==> src/rtl/tt_uart_top.sv <==
// Full-duplex UART with runtime frame format (5-8 data bits, none/odd/even parity, 1/2 stops).
// TX and RX are both timed by an external 16x baud tick on ui_in[2]; rst_n is active-high despite its name.
//
// state  | meaning
// IDLE   | line idle; TX waits for tx_start, RX waits for a low line
// START  | start bit (RX: half-bit wait, then false-start check)
// DATA   | data bits, LSB first
// PARITY | optional parity bit
// STOP   | stop bit(s); RX completes the frame at the first stop's mid-bit
module tt_uart_top #(
  parameter int OVERSAMPLE = 16
) (
  input  logic       clk,
  input  logic       rst_n,
  input  logic       ena,
  input  logic [7:0] ui_in,
  input  logic [7:0] uio_in,
  output logic [7:0] uo_out,
  output logic [7:0] uio_out,
  output logic [7:0] uio_oe
);

  localparam int CW = $clog2(2 * OVERSAMPLE);
  localparam logic [CW-1:0] BIT_TC   = CW'(OVERSAMPLE - 1);
  localparam logic [CW-1:0] HALF_TC  = CW'(OVERSAMPLE / 2 - 1);
  localparam logic [CW-1:0] STOP2_TC = CW'(2 * OVERSAMPLE - 1);

  typedef enum logic [2:0] {
    IDLE   = 3'd0,
    START  = 3'd1,
    DATA   = 3'd2,
    PARITY = 3'd3,
    STOP   = 3'd4
  } uart_state_t;

  function automatic logic [7:0] data_mask(input logic [1:0] nb);
    return 8'hFF >> (2'd3 - nb);
  endfunction

  function automatic logic [2:0] last_idx(input logic [1:0] nb);
    return 3'd4 + {1'b0, nb};
  endfunction

  function automatic logic [CW-1:0] stop_tc(input logic two);
    return two ? STOP2_TC : BIT_TC;
  endfunction

  logic rst;
  logic tick;
  logic tx_start;
  logic unused_ena;

  assign rst        = rst_n;
  assign tick       = ui_in[2];
  assign tx_start   = ui_in[1];
  assign unused_ena = ena;

  // ---------------- transmitter ----------------
  uart_state_t   tx_state, tx_state_d;
  logic [CW-1:0] tx_cnt_q, tx_cnt_d;
  logic [2:0]    tx_idx_q, tx_idx_d;
  logic [7:0]    tx_sh_q, tx_sh_d;
  logic          tx_par_q, tx_par_d;
  logic          tx_stop2_q, tx_stop2_d;
  logic          tx_pdis_q, tx_pdis_d;
  logic [1:0]    tx_nb_q, tx_nb_d;
  logic          tx_q, tx_d;

  always_ff @(posedge clk or posedge rst) begin
    if (rst) begin
      tx_state   <= IDLE;
      tx_cnt_q   <= '0;
      tx_idx_q   <= '0;
      tx_sh_q    <= '0;
      tx_par_q   <= 1'b0;
      tx_stop2_q <= 1'b0;
      tx_pdis_q  <= 1'b0;
      tx_nb_q    <= '0;
      tx_q       <= 1'b1;
    end else begin
      tx_state   <= tx_state_d;
      tx_cnt_q   <= tx_cnt_d;
      tx_idx_q   <= tx_idx_d;
      tx_sh_q    <= tx_sh_d;
      tx_par_q   <= tx_par_d;
      tx_stop2_q <= tx_stop2_d;
      tx_pdis_q  <= tx_pdis_d;
      tx_nb_q    <= tx_nb_d;
      tx_q       <= tx_d;
    end
  end

  always_comb begin
    tx_state_d = tx_state;
    tx_cnt_d   = tx_cnt_q;
    tx_idx_d   = tx_idx_q;
    tx_sh_d    = tx_sh_q;
    tx_par_d   = tx_par_q;
    tx_stop2_d = tx_stop2_q;
    tx_pdis_d  = tx_pdis_q;
    tx_nb_d    = tx_nb_q;
    case (tx_state)
      IDLE: begin
        if (tx_start) begin
          // Parity is fixed at latch time so later config changes cannot alter it.
          tx_sh_d    = uio_in & data_mask(ui_in[4:3]);
          tx_par_d   = (^(uio_in & data_mask(ui_in[4:3]))) ^ ~ui_in[5];
          tx_nb_d    = ui_in[4:3];
          tx_pdis_d  = ui_in[6];
          tx_stop2_d = ui_in[7];
          tx_cnt_d   = BIT_TC;
          tx_state_d = START;
        end
      end
      START: begin
        if (tick) begin
          if (tx_cnt_q == '0) begin
            tx_state_d = DATA;
            tx_cnt_d   = BIT_TC;
            tx_idx_d   = '0;
          end else begin
            tx_cnt_d = tx_cnt_q - CW'(1);
          end
        end
      end
      DATA: begin
        if (tick) begin
          if (tx_cnt_q == '0) begin
            tx_sh_d = tx_sh_q >> 1;
            if (tx_idx_q == last_idx(tx_nb_q)) begin
              tx_state_d = tx_pdis_q ? STOP : PARITY;
              tx_cnt_d   = tx_pdis_q ? stop_tc(tx_stop2_q) : BIT_TC;
            end else begin
              tx_idx_d = tx_idx_q + 3'd1;
              tx_cnt_d = BIT_TC;
            end
          end else begin
            tx_cnt_d = tx_cnt_q - CW'(1);
          end
        end
      end
      PARITY: begin
        if (tick) begin
          if (tx_cnt_q == '0) begin
            tx_state_d = STOP;
            tx_cnt_d   = stop_tc(tx_stop2_q);
          end else begin
            tx_cnt_d = tx_cnt_q - CW'(1);
          end
        end
      end
      STOP: begin
        if (tick) begin
          if (tx_cnt_q == '0) tx_state_d = IDLE;
          else                tx_cnt_d   = tx_cnt_q - CW'(1);
        end
      end
      default: tx_state_d = IDLE;
    endcase

    case (tx_state_d)
      START:   tx_d = 1'b0;
      DATA:    tx_d = tx_sh_d[0];
      PARITY:  tx_d = tx_par_d;
      default: tx_d = 1'b1;
    endcase
  end

  // ---------------- receiver ----------------
  uart_state_t   rx_state, rx_state_d;
  logic          rx_meta_q, rx_sync_q;
  logic [CW-1:0] rx_cnt_q, rx_cnt_d;
  logic [2:0]    rx_idx_q, rx_idx_d;
  logic [7:0]    rx_sh_q, rx_sh_d;
  logic          rx_even_q, rx_even_d;
  logic          rx_pdis_q, rx_pdis_d;
  logic [1:0]    rx_nb_q, rx_nb_d;
  logic          rx_perr_q, rx_perr_d;
  logic [7:0]    rx_data, rx_data_d;
  logic          rx_rdy_q, rx_rdy_d;
  logic          rx_err_q, rx_err_d;

  always_ff @(posedge clk or posedge rst) begin
    if (rst) begin
      rx_meta_q <= 1'b1;
      rx_sync_q <= 1'b1;
      rx_state  <= IDLE;
      rx_cnt_q  <= '0;
      rx_idx_q  <= '0;
      rx_sh_q   <= '0;
      rx_even_q <= 1'b0;
      rx_pdis_q <= 1'b0;
      rx_nb_q   <= '0;
      rx_perr_q <= 1'b0;
      rx_data   <= '0;
      rx_rdy_q  <= 1'b0;
      rx_err_q  <= 1'b0;
    end else begin
      rx_meta_q <= ui_in[0];
      rx_sync_q <= rx_meta_q;
      rx_state  <= rx_state_d;
      rx_cnt_q  <= rx_cnt_d;
      rx_idx_q  <= rx_idx_d;
      rx_sh_q   <= rx_sh_d;
      rx_even_q <= rx_even_d;
      rx_pdis_q <= rx_pdis_d;
      rx_nb_q   <= rx_nb_d;
      rx_perr_q <= rx_perr_d;
      rx_data   <= rx_data_d;
      rx_rdy_q  <= rx_rdy_d;
      rx_err_q  <= rx_err_d;
    end
  end

  always_comb begin
    rx_state_d = rx_state;
    rx_cnt_d   = rx_cnt_q;
    rx_idx_d   = rx_idx_q;
    rx_sh_d    = rx_sh_q;
    rx_even_d  = rx_even_q;
    rx_pdis_d  = rx_pdis_q;
    rx_nb_d    = rx_nb_q;
    rx_perr_d  = rx_perr_q;
    rx_data_d  = rx_data;
    rx_rdy_d   = 1'b0;
    rx_err_d   = rx_err_q;
    case (rx_state)
      IDLE: begin
        if (!rx_sync_q) begin
          rx_state_d = START;
          rx_cnt_d   = HALF_TC;
          rx_nb_d    = ui_in[4:3];
          rx_even_d  = ui_in[5];
          rx_pdis_d  = ui_in[6];
          rx_sh_d    = '0;
          rx_perr_d  = 1'b0;
        end
      end
      START: begin
        if (tick) begin
          if (rx_cnt_q == '0) begin
            rx_state_d = rx_sync_q ? IDLE : DATA;
            rx_cnt_d   = BIT_TC;
            rx_idx_d   = '0;
          end else begin
            rx_cnt_d = rx_cnt_q - CW'(1);
          end
        end
      end
      DATA: begin
        if (tick) begin
          if (rx_cnt_q == '0) begin
            // Shift register was cleared at START, so unused upper bits stay zero.
            rx_sh_d  = rx_sh_q | (8'(rx_sync_q) << rx_idx_q);
            rx_cnt_d = BIT_TC;
            if (rx_idx_q == last_idx(rx_nb_q)) rx_state_d = rx_pdis_q ? STOP : PARITY;
            else                               rx_idx_d   = rx_idx_q + 3'd1;
          end else begin
            rx_cnt_d = rx_cnt_q - CW'(1);
          end
        end
      end
      PARITY: begin
        if (tick) begin
          if (rx_cnt_q == '0) begin
            rx_perr_d  = rx_sync_q ^ (^rx_sh_q) ^ ~rx_even_q;
            rx_cnt_d   = BIT_TC;
            rx_state_d = STOP;
          end else begin
            rx_cnt_d = rx_cnt_q - CW'(1);
          end
        end
      end
      STOP: begin
        if (tick) begin
          if (rx_cnt_q == '0) begin
            rx_data_d  = rx_sh_q;
            rx_rdy_d   = 1'b1;
            rx_err_d   = rx_perr_q | ~rx_sync_q;
            rx_state_d = IDLE;
          end else begin
            rx_cnt_d = rx_cnt_q - CW'(1);
          end
        end
      end
      default: rx_state_d = IDLE;
    endcase
  end

  assign uo_out  = {4'b0000, rx_err_q, rx_rdy_q, (tx_state != IDLE), tx_q};
  assign uio_out = 8'h00;
  assign uio_oe  = 8'h00;

endmodule

==> config.mk <==
export PLATFORM = asap7
export DESIGN_NAME = tt_uart_top
export DESIGN_NICKNAME = d
export VERILOG_FILES = /design/src/rtl/tt_uart_top.sv
export SDC_FILE = /design/constraint.sdc
export NUM_CORES = 1
export LEC_CHECK = 0
export ABC_AREA = 1
export BUFFER_PORTS_ARGS = -buffer_cell BUFx2_ASAP7_75t_R
export CAP_MARGIN = 40
export CORE_MARGIN = 1
export CORE_UTILIZATION = 59
export CORNER = BC
export DETAILED_ROUTE_END_ITERATION = 8
export HOLD_SLACK_MARGIN = 5.0
export PLACE_DENSITY_LB_ADDON = 0.3
export RECOVER_POWER = 100
export SLEW_MARGIN = 5
export SYNTH_ARGS = -nofsm -noshare
export SYNTH_HDL_FRONTEND = slang
export SYNTH_SLANG_ARGS = --single-unit
==> constraint.sdc <==
# times in ps, capacitances in fF
create_clock -name clk -period 260 [get_ports clk]
set_clock_uncertainty 5 [all_clocks]
set_input_delay 13 -clock clk [delete_from_list [all_inputs] [get_ports clk]]
set_output_delay 13 -clock clk [all_outputs]
set_load 2 [all_outputs]
==> Word-level counts from Yosys, hierarchy flattened <==
Index checks and enable logic that the tools add are counted.
{ "classes": {"n_addsub": 7, "eq_ne": 35, "shifts": 2, "mux": 72, "bitwise_logic": 9, "reduce_logical": 26} }
{ "op_table": {"columns": ["cell", "count"], "rows": [
  ["2-to-1 mux 3 bit", 30],
  ["2-to-1 mux 5 bit", 17],
  ["2-to-1 mux 8 bit", 6],
  ["inequality test 2 bit, second input constant", 21],
  ["case mux 8 bit (2 select lines)", 2],
  ["case mux 3 bit (5 select lines)", 2],
  ["case mux 5 bit (5 select lines)", 1],
  ["equality test 3 x 2 -> 1 bit, second input constant", 6],
  ["parity 8 bit", 2],
  ["case mux 5 bit (3 select lines)", 1],
  ["case mux 3 bit (2 select lines)", 2],
  ["AND reduction 4 bit", 3],
  ["AND reduction 6 bit", 2],
  ["zero test 5 bit", 2],
  ["AND reduction 10 bit", 1],
  ["nonzero test 2 bit", 5],
  ["subtractor 5 x 1 -> 5 bit, second input constant", 2],
  ["equality test 3 x 1 -> 1 bit, second input constant", 3],
  ["bitwise AND 8 bit", 1],
  ["2-to-1 mux 1 bit", 8],
  ["OR 8 bit", 1],
  ["<< shifter 1 x 3 -> 8 bit", 1],
  ["right shift 8 x 2 -> 8 bit, first input constant", 1],
  ["AND reduction 7 bit", 1],
  ["19 further kinds", 30]
]} }
{ "word_totals": {"reg_bits": 53, "inputBits": 19, "output_inout_bits": 24, "elab_cells": 173} }

==> Longest topological paths before layout <==
Gate-level depths: netlist of run 1.
{ "depth": {"depth_word": 8, "ltp_mapped": 10, "depth_no_buf": 10} }

==> Worst setup path after synthesis of run 1 <==
OpenSTA, ideal clock, no wires.
{ "synth_timing": {"path_kind": "reg-to-reg", "startpoint": "register rx_state[1]", "endpoint": "register rx_state[1]", "setup_time_ps": 14.7, "arrival_time_ps": 180.4, "required_ps": 240.3, "path_slack_ps": 59.9, "stages_incl_launch_ff": 9, "path_buffers": 0, "synth_period_minus_slack_ps": 200.1, "path_cell_list": "DFFASRHQNx1 -> INVx2 -> NAND2x1 -> NOR2x2 -> AOI22x1 -> AND3x1 -> NAND2x2 -> NAND2x1 -> OA21x2"} }
{ "synth_via": {"elab_chain_len": 3, "word_cells_on_any_way": 17, "classes_between": "eq/ne (14); mux (1); reduce/logical (2)"} }
{ "synth_rtl": {"columns": ["element", "line", "source"], "rows": [
  ["from (decl)", "170", "uart_state_t rx_state, rx_state_d;"],
  ["from (signal assigned)", "201", "rx_state <= rx_state_d;"],
  ["equality test 3 x 1 -> 1 bit, or another cell as far along", "227", "case (rx_state)"],
  ["inequality test 2 bit (no line)", null, null],
  ["AND reduction 10 bit (no line)", null, null]
]} }
Parallel ways exist; a longest one is shown, timed or not.
A chain may end at the register's enable or synchronous reset.

==> Worst setup path in the final report of run 1 <==
{ "layout_timing": {"startpoint": "register rx_state[1]", "endpoint": "register rx_cnt_q[2]"} }
{ "layout_via": {"elab_chain_len": 4, "word_cells_on_any_way": 13, "classes_between": "eq/ne (8); mux (1); reduce/logical (4)"} }
{ "layout_rtl": {"columns": ["element", "line", "source"], "rows": [
  ["equality test 3 x 2 -> 1 bit or equality test 3 x 1 -> 1 bit (tied branches)", "227", null],
  ["OR reduction 3 bit (no line)", null, null],
  ["inequality test 2 x 1 -> 1 bit (no line) or nonzero test 3 bit (tied branches)", null, null],
  ["AND reduction 5 bit (no line)", null, null],
  ["to (signal assigned)", "202", "rx_cnt_q <= rx_cnt_d;"],
  ["to (decl)", "172", "logic [CW-1:0] rx_cnt_q, rx_cnt_d;"]
]} }
Parallel ways exist; a longest one is shown, timed or not.

==> impl_metrics.csv, run 1 <==
group,metric,value,unit
detailed_routing,via_count,3318,
synthesis,ys_warn_count,1,
timing,setup_tns,0,ps
global_routing,grt_start_max_net_pins,20,
detailed_routing,wirelength,837,um
cells_and_area,fillers,437,
cells_and_area,n_antenna_cell,0,
floorplanning,die_area,125,um2
clock_tree,cts_setup_buffers,0,
placed_design,hpwlAfterDp,625,um
synthesis,syn_inst,367,
synthesis,ys_ff_latch,53,
clock_tree,cts.htree.levels,2,
timing,worst_pin_slew,67.8,ps
synthesis,synth_area,49.9,um2
clock_tree,root_buffer,"BUFx2",
synthesis,yosysUniqueCellTypes,36,
power,peakVddDrop,6.68,mV
cells_and_area,final_cell_mix,"BUFx2 (71), DFFASRHQNx1 (53), TIEHIx1 (53)",
timing,fmax,4260,MHz
clock_tree,insertion_delay,42,ps
floorplanning,num_rows,33,
global_routing,grt_overflow,0,
detailed_routing,drc_errors,0,
clock_tree,cts_inserted_buffers,5,
critical_path,cp_cell_sequence,"NAND2x2 -> NOR2x2 -> AND2x2 -> AO21x2 -> AND2x4 -> AO21x1 -> NAND2x1",
power,power.leakage,28.1,nW
critical_path,crit_type,"flip-flop to flip-flop",
clock_tree,clk_pin_slew_worst_paths,33,ps
placed_design,gp_congestion,0.568,
detailed_routing,drt_iter0_drc,43,
cells_and_area,synthToLayoutAreaGrowth,14.8,%
timing,finalSetupViolations,0,
critical_path,worst_ep_arrival_time,261,ps
timing,maxSlewHeadroom,78.8,%
critical_path,setup.worst_path.start_class,"flip-flop",
floorplanning,die_w,11.2,um
global_routing,grt_pass1_vias,3182,
critical_path,critical-path-max-stage-delay,65,ps
timing,post-route-period-util,90.4,%
clock_tree,clockBufferDepth,2,
placed_design,io_buffers,21,
cells_and_area,final_common_cell,"BUFx2",
floorplanning,die_h,11.2,um
floorplanning,pin_count,43,
critical_path,cp-end-kind,"flip-flop",
detailed_routing,wl_per_cell,1.53,um
synthesis,syn_avg_cell_area,0.136,um2
flow_run,max-cap-violations,0,
global_routing,grt_pass1_wl,1410,um
floorplanning,fp.coreArea,81.3,um2
floorplanning,initial_core_util,61.4,%
cells_and_area,fin_nets,499,
run_status,status,"complete, no violations",
synthesis,ys_seq_area_share,40.3,%
detailed_routing,first_pass_iters,2,
timing,finalCriticalPeriod,235,ps
detailed_routing,viasPerCell,6.08,
clock_tree,cts_tree,"built",
timing,hold-worst-slack,10.1,ps
timing,slew_violations,0,
cells_and_area,layout-drive-gt1-share,29.2,%
clock_tree,clock-sinks,53,
detailed_routing,ant_nets,0,
power,power_density,30700,nW/um2
critical_path,crit_required,286,ps
timing,rsz0062_at_grt,"false",
critical_path,critPathSlowestCell,"DFFASRHQNx1",
global_routing,track_usage,8.59,%
min_path,min_path_type,"input port to flip-flop",
critical_path,cp_max_fo,16,
timing,final-hold-violation-count,0,
==> what timing repair did <==
item                                   CTS  global route
hold buffers                            40             1
endpoints found under the hold margin   30             2
resized for setup                        0             0
==> cell type report <==
cell class                 count  area, um2  share of cell area (%)
tap                           66       1.92                    3.36
timing repair buffer          65       4.74                    8.27
sequential                    53       20.1                    35.1
tie                           73       3.19                    5.57
clock buffer                   7      0.612                    1.07
inverter                      56       2.64                    4.61
multi-input combinational    226       24.1                    42.0
==> worst paths after layout <==
| check | from | end | depth (start not counted) | slack [ps] |
|---|---|---|---|---|
| setup / recovery | rx_state[1]$_DFFE_PP0P_ | rx_cnt_q[2]$_DFFE_PP0P_ | 7 | 25 |
| hold / removal | ui_in[1] | tx_sh_q[0]$_DFF_PP0_ | 5 | 10 |
| setup reg to reg | rx_state[1]$_DFFE_PP0P_ | rx_cnt_q[2]$_DFFE_PP0P_ | 7 | 25 |
| hold reg to reg | rx_meta_q$_DFF_PP1_ | rx_sync_q$_DFF_PP1_ | 1 | 28 |
| max in group asynchronous | rst_n | tx_q$_DFF_PP1_ | 6 | 174 |
| min in group asynchronous | rst_n | rx_meta_q$_DFF_PP1_ | 5 | 13 |
==> stage by stage <==
stage	std cells	instance area [um2]	total power, mW	util [%]	setup WS [ps]
2_1_floorplan	438	53.0	1.56	-	59.9
3_3_place_gp	498	54.5	1.61	67.0	45.4
3_5_place_dp	498	54.5	1.63	67.0	42.2
4_1_cts	545	58.0	1.78	71.3	38.4
5_1_grt	546	57.3	1.82	70.5	15.5
6_report	546	57.3	1.76	70.5	25.1
==> worst max-delay path, delay by kind of cell (launching register included) <==
family,cells,cell delay (ps)
flip-flops,1,65
AO/OA/AOI/OAI,2,47
AND/OR/NAND/NOR,5,105
==> cells in the mapped netlist, drive strengths merged <==
master | n | share of area, %
AO21 | 28 | 5.0
AOI21 | 11 | 2.6
TIELO | 1 | 0.088
INV | 56 | 5.4
XNOR2 | 2 | 0.64
NOR3 | 1 | 0.32
AO221 | 7 | 2.0
OR2 | 1 | 0.18
DFFASRHQN | 53 | 40
NAND2 | 37 | 7.4
NAND3 | 1 | 0.32
BUF | 30 | 4.6
XOR2 | 23 | 7.4
NOR2 | 43 | 8.5
OA21 | 15 | 3.1
AO32 | 2 | 0.47
OAI22 | 1 | 0.29
OAI21 | 15 | 3.5
OR4 | 6 | 1.2
TIEHI | 1 | 0.088
AND2 | 7 | 1.5
AO22 | 1 | 0.26
AND3 | 23 | 4.4
AOI22 | 2 | 0.58
==> per-layer routing <==
| layer | global-route usage, % | wire length [um] |
|---|---|---|
| M7 | 0 | 0 |
| M6 | 0 | 0 |
| M5 | 1.69 | 16 |
| M3 | 18.3 | 426 |
| M4 | 3.05 | 99 |
| M2 | 18.8 | 294 |
==> state kept, by name, summed over array words and instances, names as in the netlist, 3 cells and up <==
register	count
rx_idx_q	3
rx_state	3
tx_cnt_q	5
tx_idx_q	3
tx_sh_q	8
tx_state	3
rx_sh_q	8
rx_cnt_q	5
==> cell families (layout without fill, tap and decap cells) <==
kind of cell	Yosys count	after routing	synth area share, %
buffers and inverters	86	128	9.93
flip-flops	53	53	40.3
AND/OR/NAND/NOR	119	119	23.8
AO/OA/AOI/OAI	82	82	17.8
XOR/XNOR	25	25	8.06
other	2	73	0.175
==> report_power, final <==
group          switching (mW)  internal, mW  leakage (nW)
registers               0.145         0.473          6.00
clock network          0.0914        0.0486         0.413
logic                   0.497         0.504          21.7
(Power assumes the default switching activity.)
==> inputs of run 2 (changes only) <==
==> constraint.sdc (replaced) <==
# times in ps, capacitances in fF
create_clock -name clk -period 260 [get_ports clk]
set_clock_uncertainty 5 [all_clocks]
set_input_delay 52 -clock clk [delete_from_list [all_inputs] [get_ports clk]]
set_output_delay 52 -clock clk [all_outputs]
set_load 2 [all_outputs]
==> run 2 against run 1 <==
Effect of this change:
- clock-buffer cell count down 2
- register-to-register slack worse by 2 ps
- largest power group unchanged
- power down 1.7%
- largest cell class unchanged
- non-clock buffer count down 42
- sequential share of layout area up 1.8 points
- wire length down 11%
- global-route usage down 0.82 points
==> impl_metrics.csv, run 2 (synthesis gave the netlist of run 1 again) <==
group,metric,value,unit
clock_tree,insertion_delay,45,ps
timing,rsz0062_at_grt,"false",
critical_path,r2r_slack,23,ps
cells_and_area,n_antenna_cell,0,
cells_and_area,fin_nets,457,
floorplanning,initial_core_util,61.4,%
timing,worst_pin_slew,175,ps
detailed_routing,ant_nets,0,
critical_path,crit_type,"flip-flop to primary output",
floorplanning,die_area,125,um2
critical_path,path_buf_inv,2,
detailed_routing,wl_per_cell,1.48,um
critical_path,cp_max_fo,9,
critical_path,critPathSlowestCell,"DFFASRHQNx1",
cells_and_area,fin_area,54.5,um2
power,power.leakage,26.3,nW
power,peakVddDrop,6.73,mV
global_routing,track_usage,7.77,%
cells_and_area,final_cell_mix,"DFFASRHQNx1 (53), TIEHIx1 (53), INVx1 (48)",
min_path,min_path_type,"input port to flip-flop",
clock_tree,ctsResizeCount,0,
clock_tree,cts_inserted_buffers,5,
detailed_routing,drc_errors,0,
clock_tree,clock-sinks,53,
clock_tree,root_buffer,"BUFx2",
global_routing,m2_usage,17.6,%
floorplanning,fp.coreArea,81.3,um2
clock_tree,clk_pin_slew_worst_paths,39,ps
placed_design,hpwlAfterDp,586,um
clock_tree,clockBufferDepth,2,
timing,finalCriticalPeriod,237,ps
timing,fmax,4210,MHz
detailed_routing,via_count,3060,
run_status,status,"complete, no violations",
global_routing,busiest_layer,"M2",
detailed_routing,viasPerCell,6.06,
clock_tree,cts.htree.levels,2,
global_routing,grt_pass1_wl,1290,um
floorplanning,num_rows,33,
timing,setup_tns,0,ps
floorplanning,pin_count,43,
global_routing,m3_usage,15.8,%
placed_design,gp_congestion,0.554,
clock_tree,cts_tree,"built",
detailed_routing,drt_iter0_drc,69,
timing,maxSlewHeadroom,45.3,%
power,power_density,31700,nW/um2
placed_design,place_area,54.3,um2
timing,finalSetupViolations,0,
critical_path,critical-path-max-stage-delay,62,ps
timing,post-route-period-util,91.3,%
critical_path,cpLargestDelayFamily,"flip-flops",
flow_run,max-cap-violations,0,
placed_design,io_buffers,21,
timing,slew_violations,0,
cells_and_area,layout-drive-gt1-share,22.3,%
cells_and_area,reg.largest.list,"rx_sh_q (8), tx_sh_q (8)",
timing,final-hold-violation-count,0,
cells_and_area,synthToLayoutAreaGrowth,9.14,%
global_routing,grt_start_max_net_pins,54,
critical_path,crit_required,203,ps
critical_path,worst_ep_arrival_time,180,ps
floorplanning,die_w,11.2,um
critical_path,cp_cell_sequence,"AND3x1 -> INVx1 -> BUFx2",
global_routing,grt_pass1_vias,2959,
detailed_routing,first_pass_iters,5,
global_routing,grtUsagem4,2.89,%
floorplanning,die_h,11.2,um
detailed_routing,wirelength,745,um
clock_tree,cts_setup_buffers,0,
global_routing,grt_overflow,0,
critical_path,setup.worst_path.start_class,"flip-flop",
critical_path,cp-end-kind,"primary output",
-- run 2: worst reg2reg max path, stage by stage, from the launching register on --
cell,delay (ps)
DFFASRHQNx1,61
NAND2x1,32
NOR2x2,16
NAND2x1,16
NOR2x1,29
AOI21x1,19
NOR2x2,13
INVx1,14
NAND2x2,8
OAI21x1,10
-- run 2: layer usage --
metal	vias up	routed length (um)	part of all wire, %
M6	0	0	0
M7	-	0	0
M1	1221	-	-
M3	128	364	49
M4	17	77	10
M5	0	15	2.0
M2	1694	287	39
-- run 2: path summary, 6_finish.rpt --
check	to	depth (start not counted)	from
worst max-delay path	uo_out[1]	3	tx_state[2]$_DFF_PP0_
worst min-delay path	rx_meta_q$_DFF_PP1_	2	ui_in[0]
worst max register to register	tx_q$_DFF_PP1_	9	tx_cnt_q[0]$_DFFE_PP0P_
worst min register to register	rx_sync_q$_DFF_PP1_	1	rx_meta_q$_DFF_PP1_
max in group asynchronous	rx_sync_q$_DFF_PP1_	3	rst_n
min in group asynchronous	tx_cnt_q[4]$_DFFE_PP0P_	3	rst_n
-- run 2: layout make-up --
| class | count | area, um2 |
|---|---|---|
| tie cells | 73 | 3.19 |
| repair buffers | 23 | 1.68 |
| clock buffers | 5 | 0.365 |
| multi-input cells | 226 | 24.1 |
| flip-flops and latches | 53 | 20.1 |
| inverters | 56 | 2.61 |
| fillers | 468 | 26.8 |
| well taps | 66 | 1.92 |
| clock inverters | 3 | 0.525 |
-- run 2: power by group --
| group | internal (mW) | switching, mW | total [mW] |
|---|---|---|---|
| combinational | 0.483 | 0.482 | 0.965 |
| sequential | 0.473 | 0.144 | 0.617 |
| clock | 0.0383 | 0.109 | 0.148 |
| total | 0.994 | 0.735 | 1.73 |
-- run 2: through the flow --
step	power (mW)	util, %	hold slack (ps)	std cells	setup slack [ps]
2_1_floorplan	1.56	-	25.8	438	59.8
3_3_place_gp	1.61	66.8	26.5	496	45.3
3_5_place_dp	1.62	66.8	27.2	496	43.1
4_1_cts	1.76	68.0	8.26	505	31.7
5_1_grt	1.80	67.0	5.73	505	14.7
6_report	1.73	67.0	8.40	505	22.5
-- run 2: timing repair --
action | CTS | global route
endpoints found under the setup margin | 0 | 0
hold buffers | 1 | 0
hold endpoints to repair | 1 | 0
==> inputs of run 3 (changes only) <==
- CORE_UTILIZATION: 59 -> 60
- CTS_BUF_LIST: not set -> BUFx8_ASAP7_75t_R
==> run 3 against run 2 <==
Effect of this change:
- die area is 1.4% lower
- sequential share of layout area is 0.25 points lower
- register-to-register slack hardly changed
- critical path depth is 4 higher
- critical endpoint is now rx_cnt_q[1]$_DFFE_PP0P_
- highest routed layer unchanged
- global-route usage is 0.060 points higher
- utilization is 0.85 points higher
- maximum frequency is 0.19% higher
- setup slack better by 0.46 ps
- clock power is 37% higher
- final cell count is 0.40% higher
==> impl_metrics.csv, run 3 (synthesis gave the netlist of run 1 again) <==
group,metric,value,unit
run_status,status,"complete, no violations",
cells_and_area,n_antenna_cell,0,
clock_tree,ctsResizeCount,0,
clock_tree,hold_buffers,0,
placed_design,place_area,54.6,um2
detailed_routing,drc_errors,0,
detailed_routing,via_count,3084,
critical_path,crit_required,282,ps
clock_tree,insertion_delay,38,ps
timing,fmax,4220,MHz
floorplanning,die_area,124,um2
timing,final-hold-violation-count,0,
critical_path,cp-end-kind,"flip-flop",
floorplanning,die_w,11.1,um
floorplanning,fp.coreArea,80.8,um2
cells_and_area,layout-drive-gt1-share,22.4,%
cells_and_area,instances_no_fill,507,
global_routing,track_usage,7.83,%
clock_tree,cts_tree,"built",
detailed_routing,wirelength,755,um
timing,maxSlewHeadroom,76.5,%
timing,slew_violations,0,
cells_and_area,final_cell_mix,"DFFASRHQNx1 (53), TIEHIx1 (53), INVx1 (48)",
cells_and_area,fin_nets,459,
global_routing,grt_overflow,0,
flow_run,max-cap-violations,0,
global_routing,grt_pass1_vias,2920,
critical_path,worst_ep_arrival_time,259,ps
detailed_routing,drt_iter0_drc,68,
clock_tree,cts_inserted_buffers,5,
timing,post-route-period-util,91.2,%
detailed_routing,first_pass_iters,2,
floorplanning,pin_count,43,
cells_and_area,synthToLayoutAreaGrowth,9.88,%
timing,setup_tns,0,ps
critical_path,setup.worst_path.start_class,"flip-flop",
clock_tree,clk_pin_slew_worst_paths,15,ps
placed_design,placedCellCount,499,
detailed_routing,wl_per_cell,1.49,um
power,peakVddDrop,6.64,mV
power,power.leakage,26.8,nW
min_path,min_path_type,"input port to flip-flop",
cells_and_area,fin_area,54.8,um2
cells_and_area,fillers,458,
timing,worst_pin_slew,75.3,ps
placed_design,gp_congestion,0.541,
detailed_routing,viasPerCell,6.08,
clock_tree,root_buffer,"BUFx8",
clock_tree,cts.htree.levels,2,
placed_design,hpwlAfterDp,606,um
floorplanning,initial_core_util,61.7,%
clock_tree,clock-sinks,53,
timing,finalCriticalPeriod,237,ps
power,power_density,32600,nW/um2
timing,rsz0062_at_grt,"false",
critical_path,crit_type,"flip-flop to flip-flop",
clock_tree,cts_setup_buffers,0,
global_routing,grt_pass1_wl,1290,um
critical_path,cp_max_fo,16,
global_routing,grt_start_max_net_pins,18,
clock_tree,clockBufferDepth,2,
timing,finalSetupViolations,0,
floorplanning,die_h,11.1,um
detailed_routing,ant_nets,0,
floorplanning,num_rows,33,
placed_design,io_buffers,21,
cells_and_area,reg.largest.list,"rx_sh_q (8), tx_sh_q (8)",
run 3: cell types whose count changed in the layout (fill, tap and decap cells not counted), sizes merged:
cell     delta
BUF         +2
CKINVDC     -1
INV         +1
run 3: area by class of cell:
| class | instances | area [um2] | area share, % |
|---|---|---|---|
| Clock buffer | 5 | 0.875 | 1.60 |
| Inverter | 56 | 2.61 | 4.76 |
| Multi-Input combinational cell | 226 | 24.1 | 43.9 |
| Timing Repair Buffer | 25 | 1.82 | 3.32 |
| Sequential cell | 53 | 20.1 | 36.6 |
| Clock inverter | 3 | 0.248 | 0.452 |
| Tie cell | 73 | 3.19 | 5.82 |
| Tap cell | 66 | 1.92 | 3.51 |
run 3: layer usage:
layer,vias up,routed length [um],global-route usage [%]
M1,1224,-,-
M2,1669,279,18.3
M3,172,370,15.7
M4,19,89,2.78
M5,0,16,1.56
M6,0,0,0
M7,-,0,0
run 3: report_power, final:
part           switching [mW]  internal (mW)  total, mW
logic                   0.482          0.484      0.966
clock network           0.108         0.0948      0.203
registers               0.145          0.475      0.619
run 3: path summary, 6_finish.rpt:
path | from | to | slack, ps | cells past startpoint
setup / recovery | rx_state[1]$_DFFE_PP0P_ | rx_cnt_q[1]$_DFFE_PP0P_ | 23 | 7
hold / removal | ui_in[0] | rx_meta_q$_DFF_PP1_ | 7 | 1
setup reg to reg | rx_state[1]$_DFFE_PP0P_ | rx_cnt_q[1]$_DFFE_PP0P_ | 23 | 7
hold reg to reg | rx_meta_q$_DFF_PP1_ | rx_sync_q$_DFF_PP1_ | 27 | 1
max in group asynchronous | rst_n | tx_sh_q[5]$_DFFE_PP0P_ | 144 | 4
min in group asynchronous | rst_n | tx_cnt_q[0]$_DFFE_PP0P_ | 23 | 2
run 3: worst max-delay path, cell delays in order, from the launching register on:
cell	delay, ps
DFFASRHQNx1	61
NAND2x2	20
NOR2x2	18
AND2x2	40
AO21x1	28
AND2x4	20
INVx1	11
AO21x2	17
run 3: metrics by stage:
stage	utilization, %	power (mW)	hold slack, ps	setup slack, ps
5_1_grt	67.8	1.85	5.20	16.6
2_1_floorplan	-	1.56	25.8	59.8
3_3_place_gp	67.6	1.61	25.9	44.5
6_report	67.8	1.79	6.62	23.0
3_5_place_dp	67.6	1.62	26.6	41.1
4_1_cts	68.9	1.82	6.85	39.0
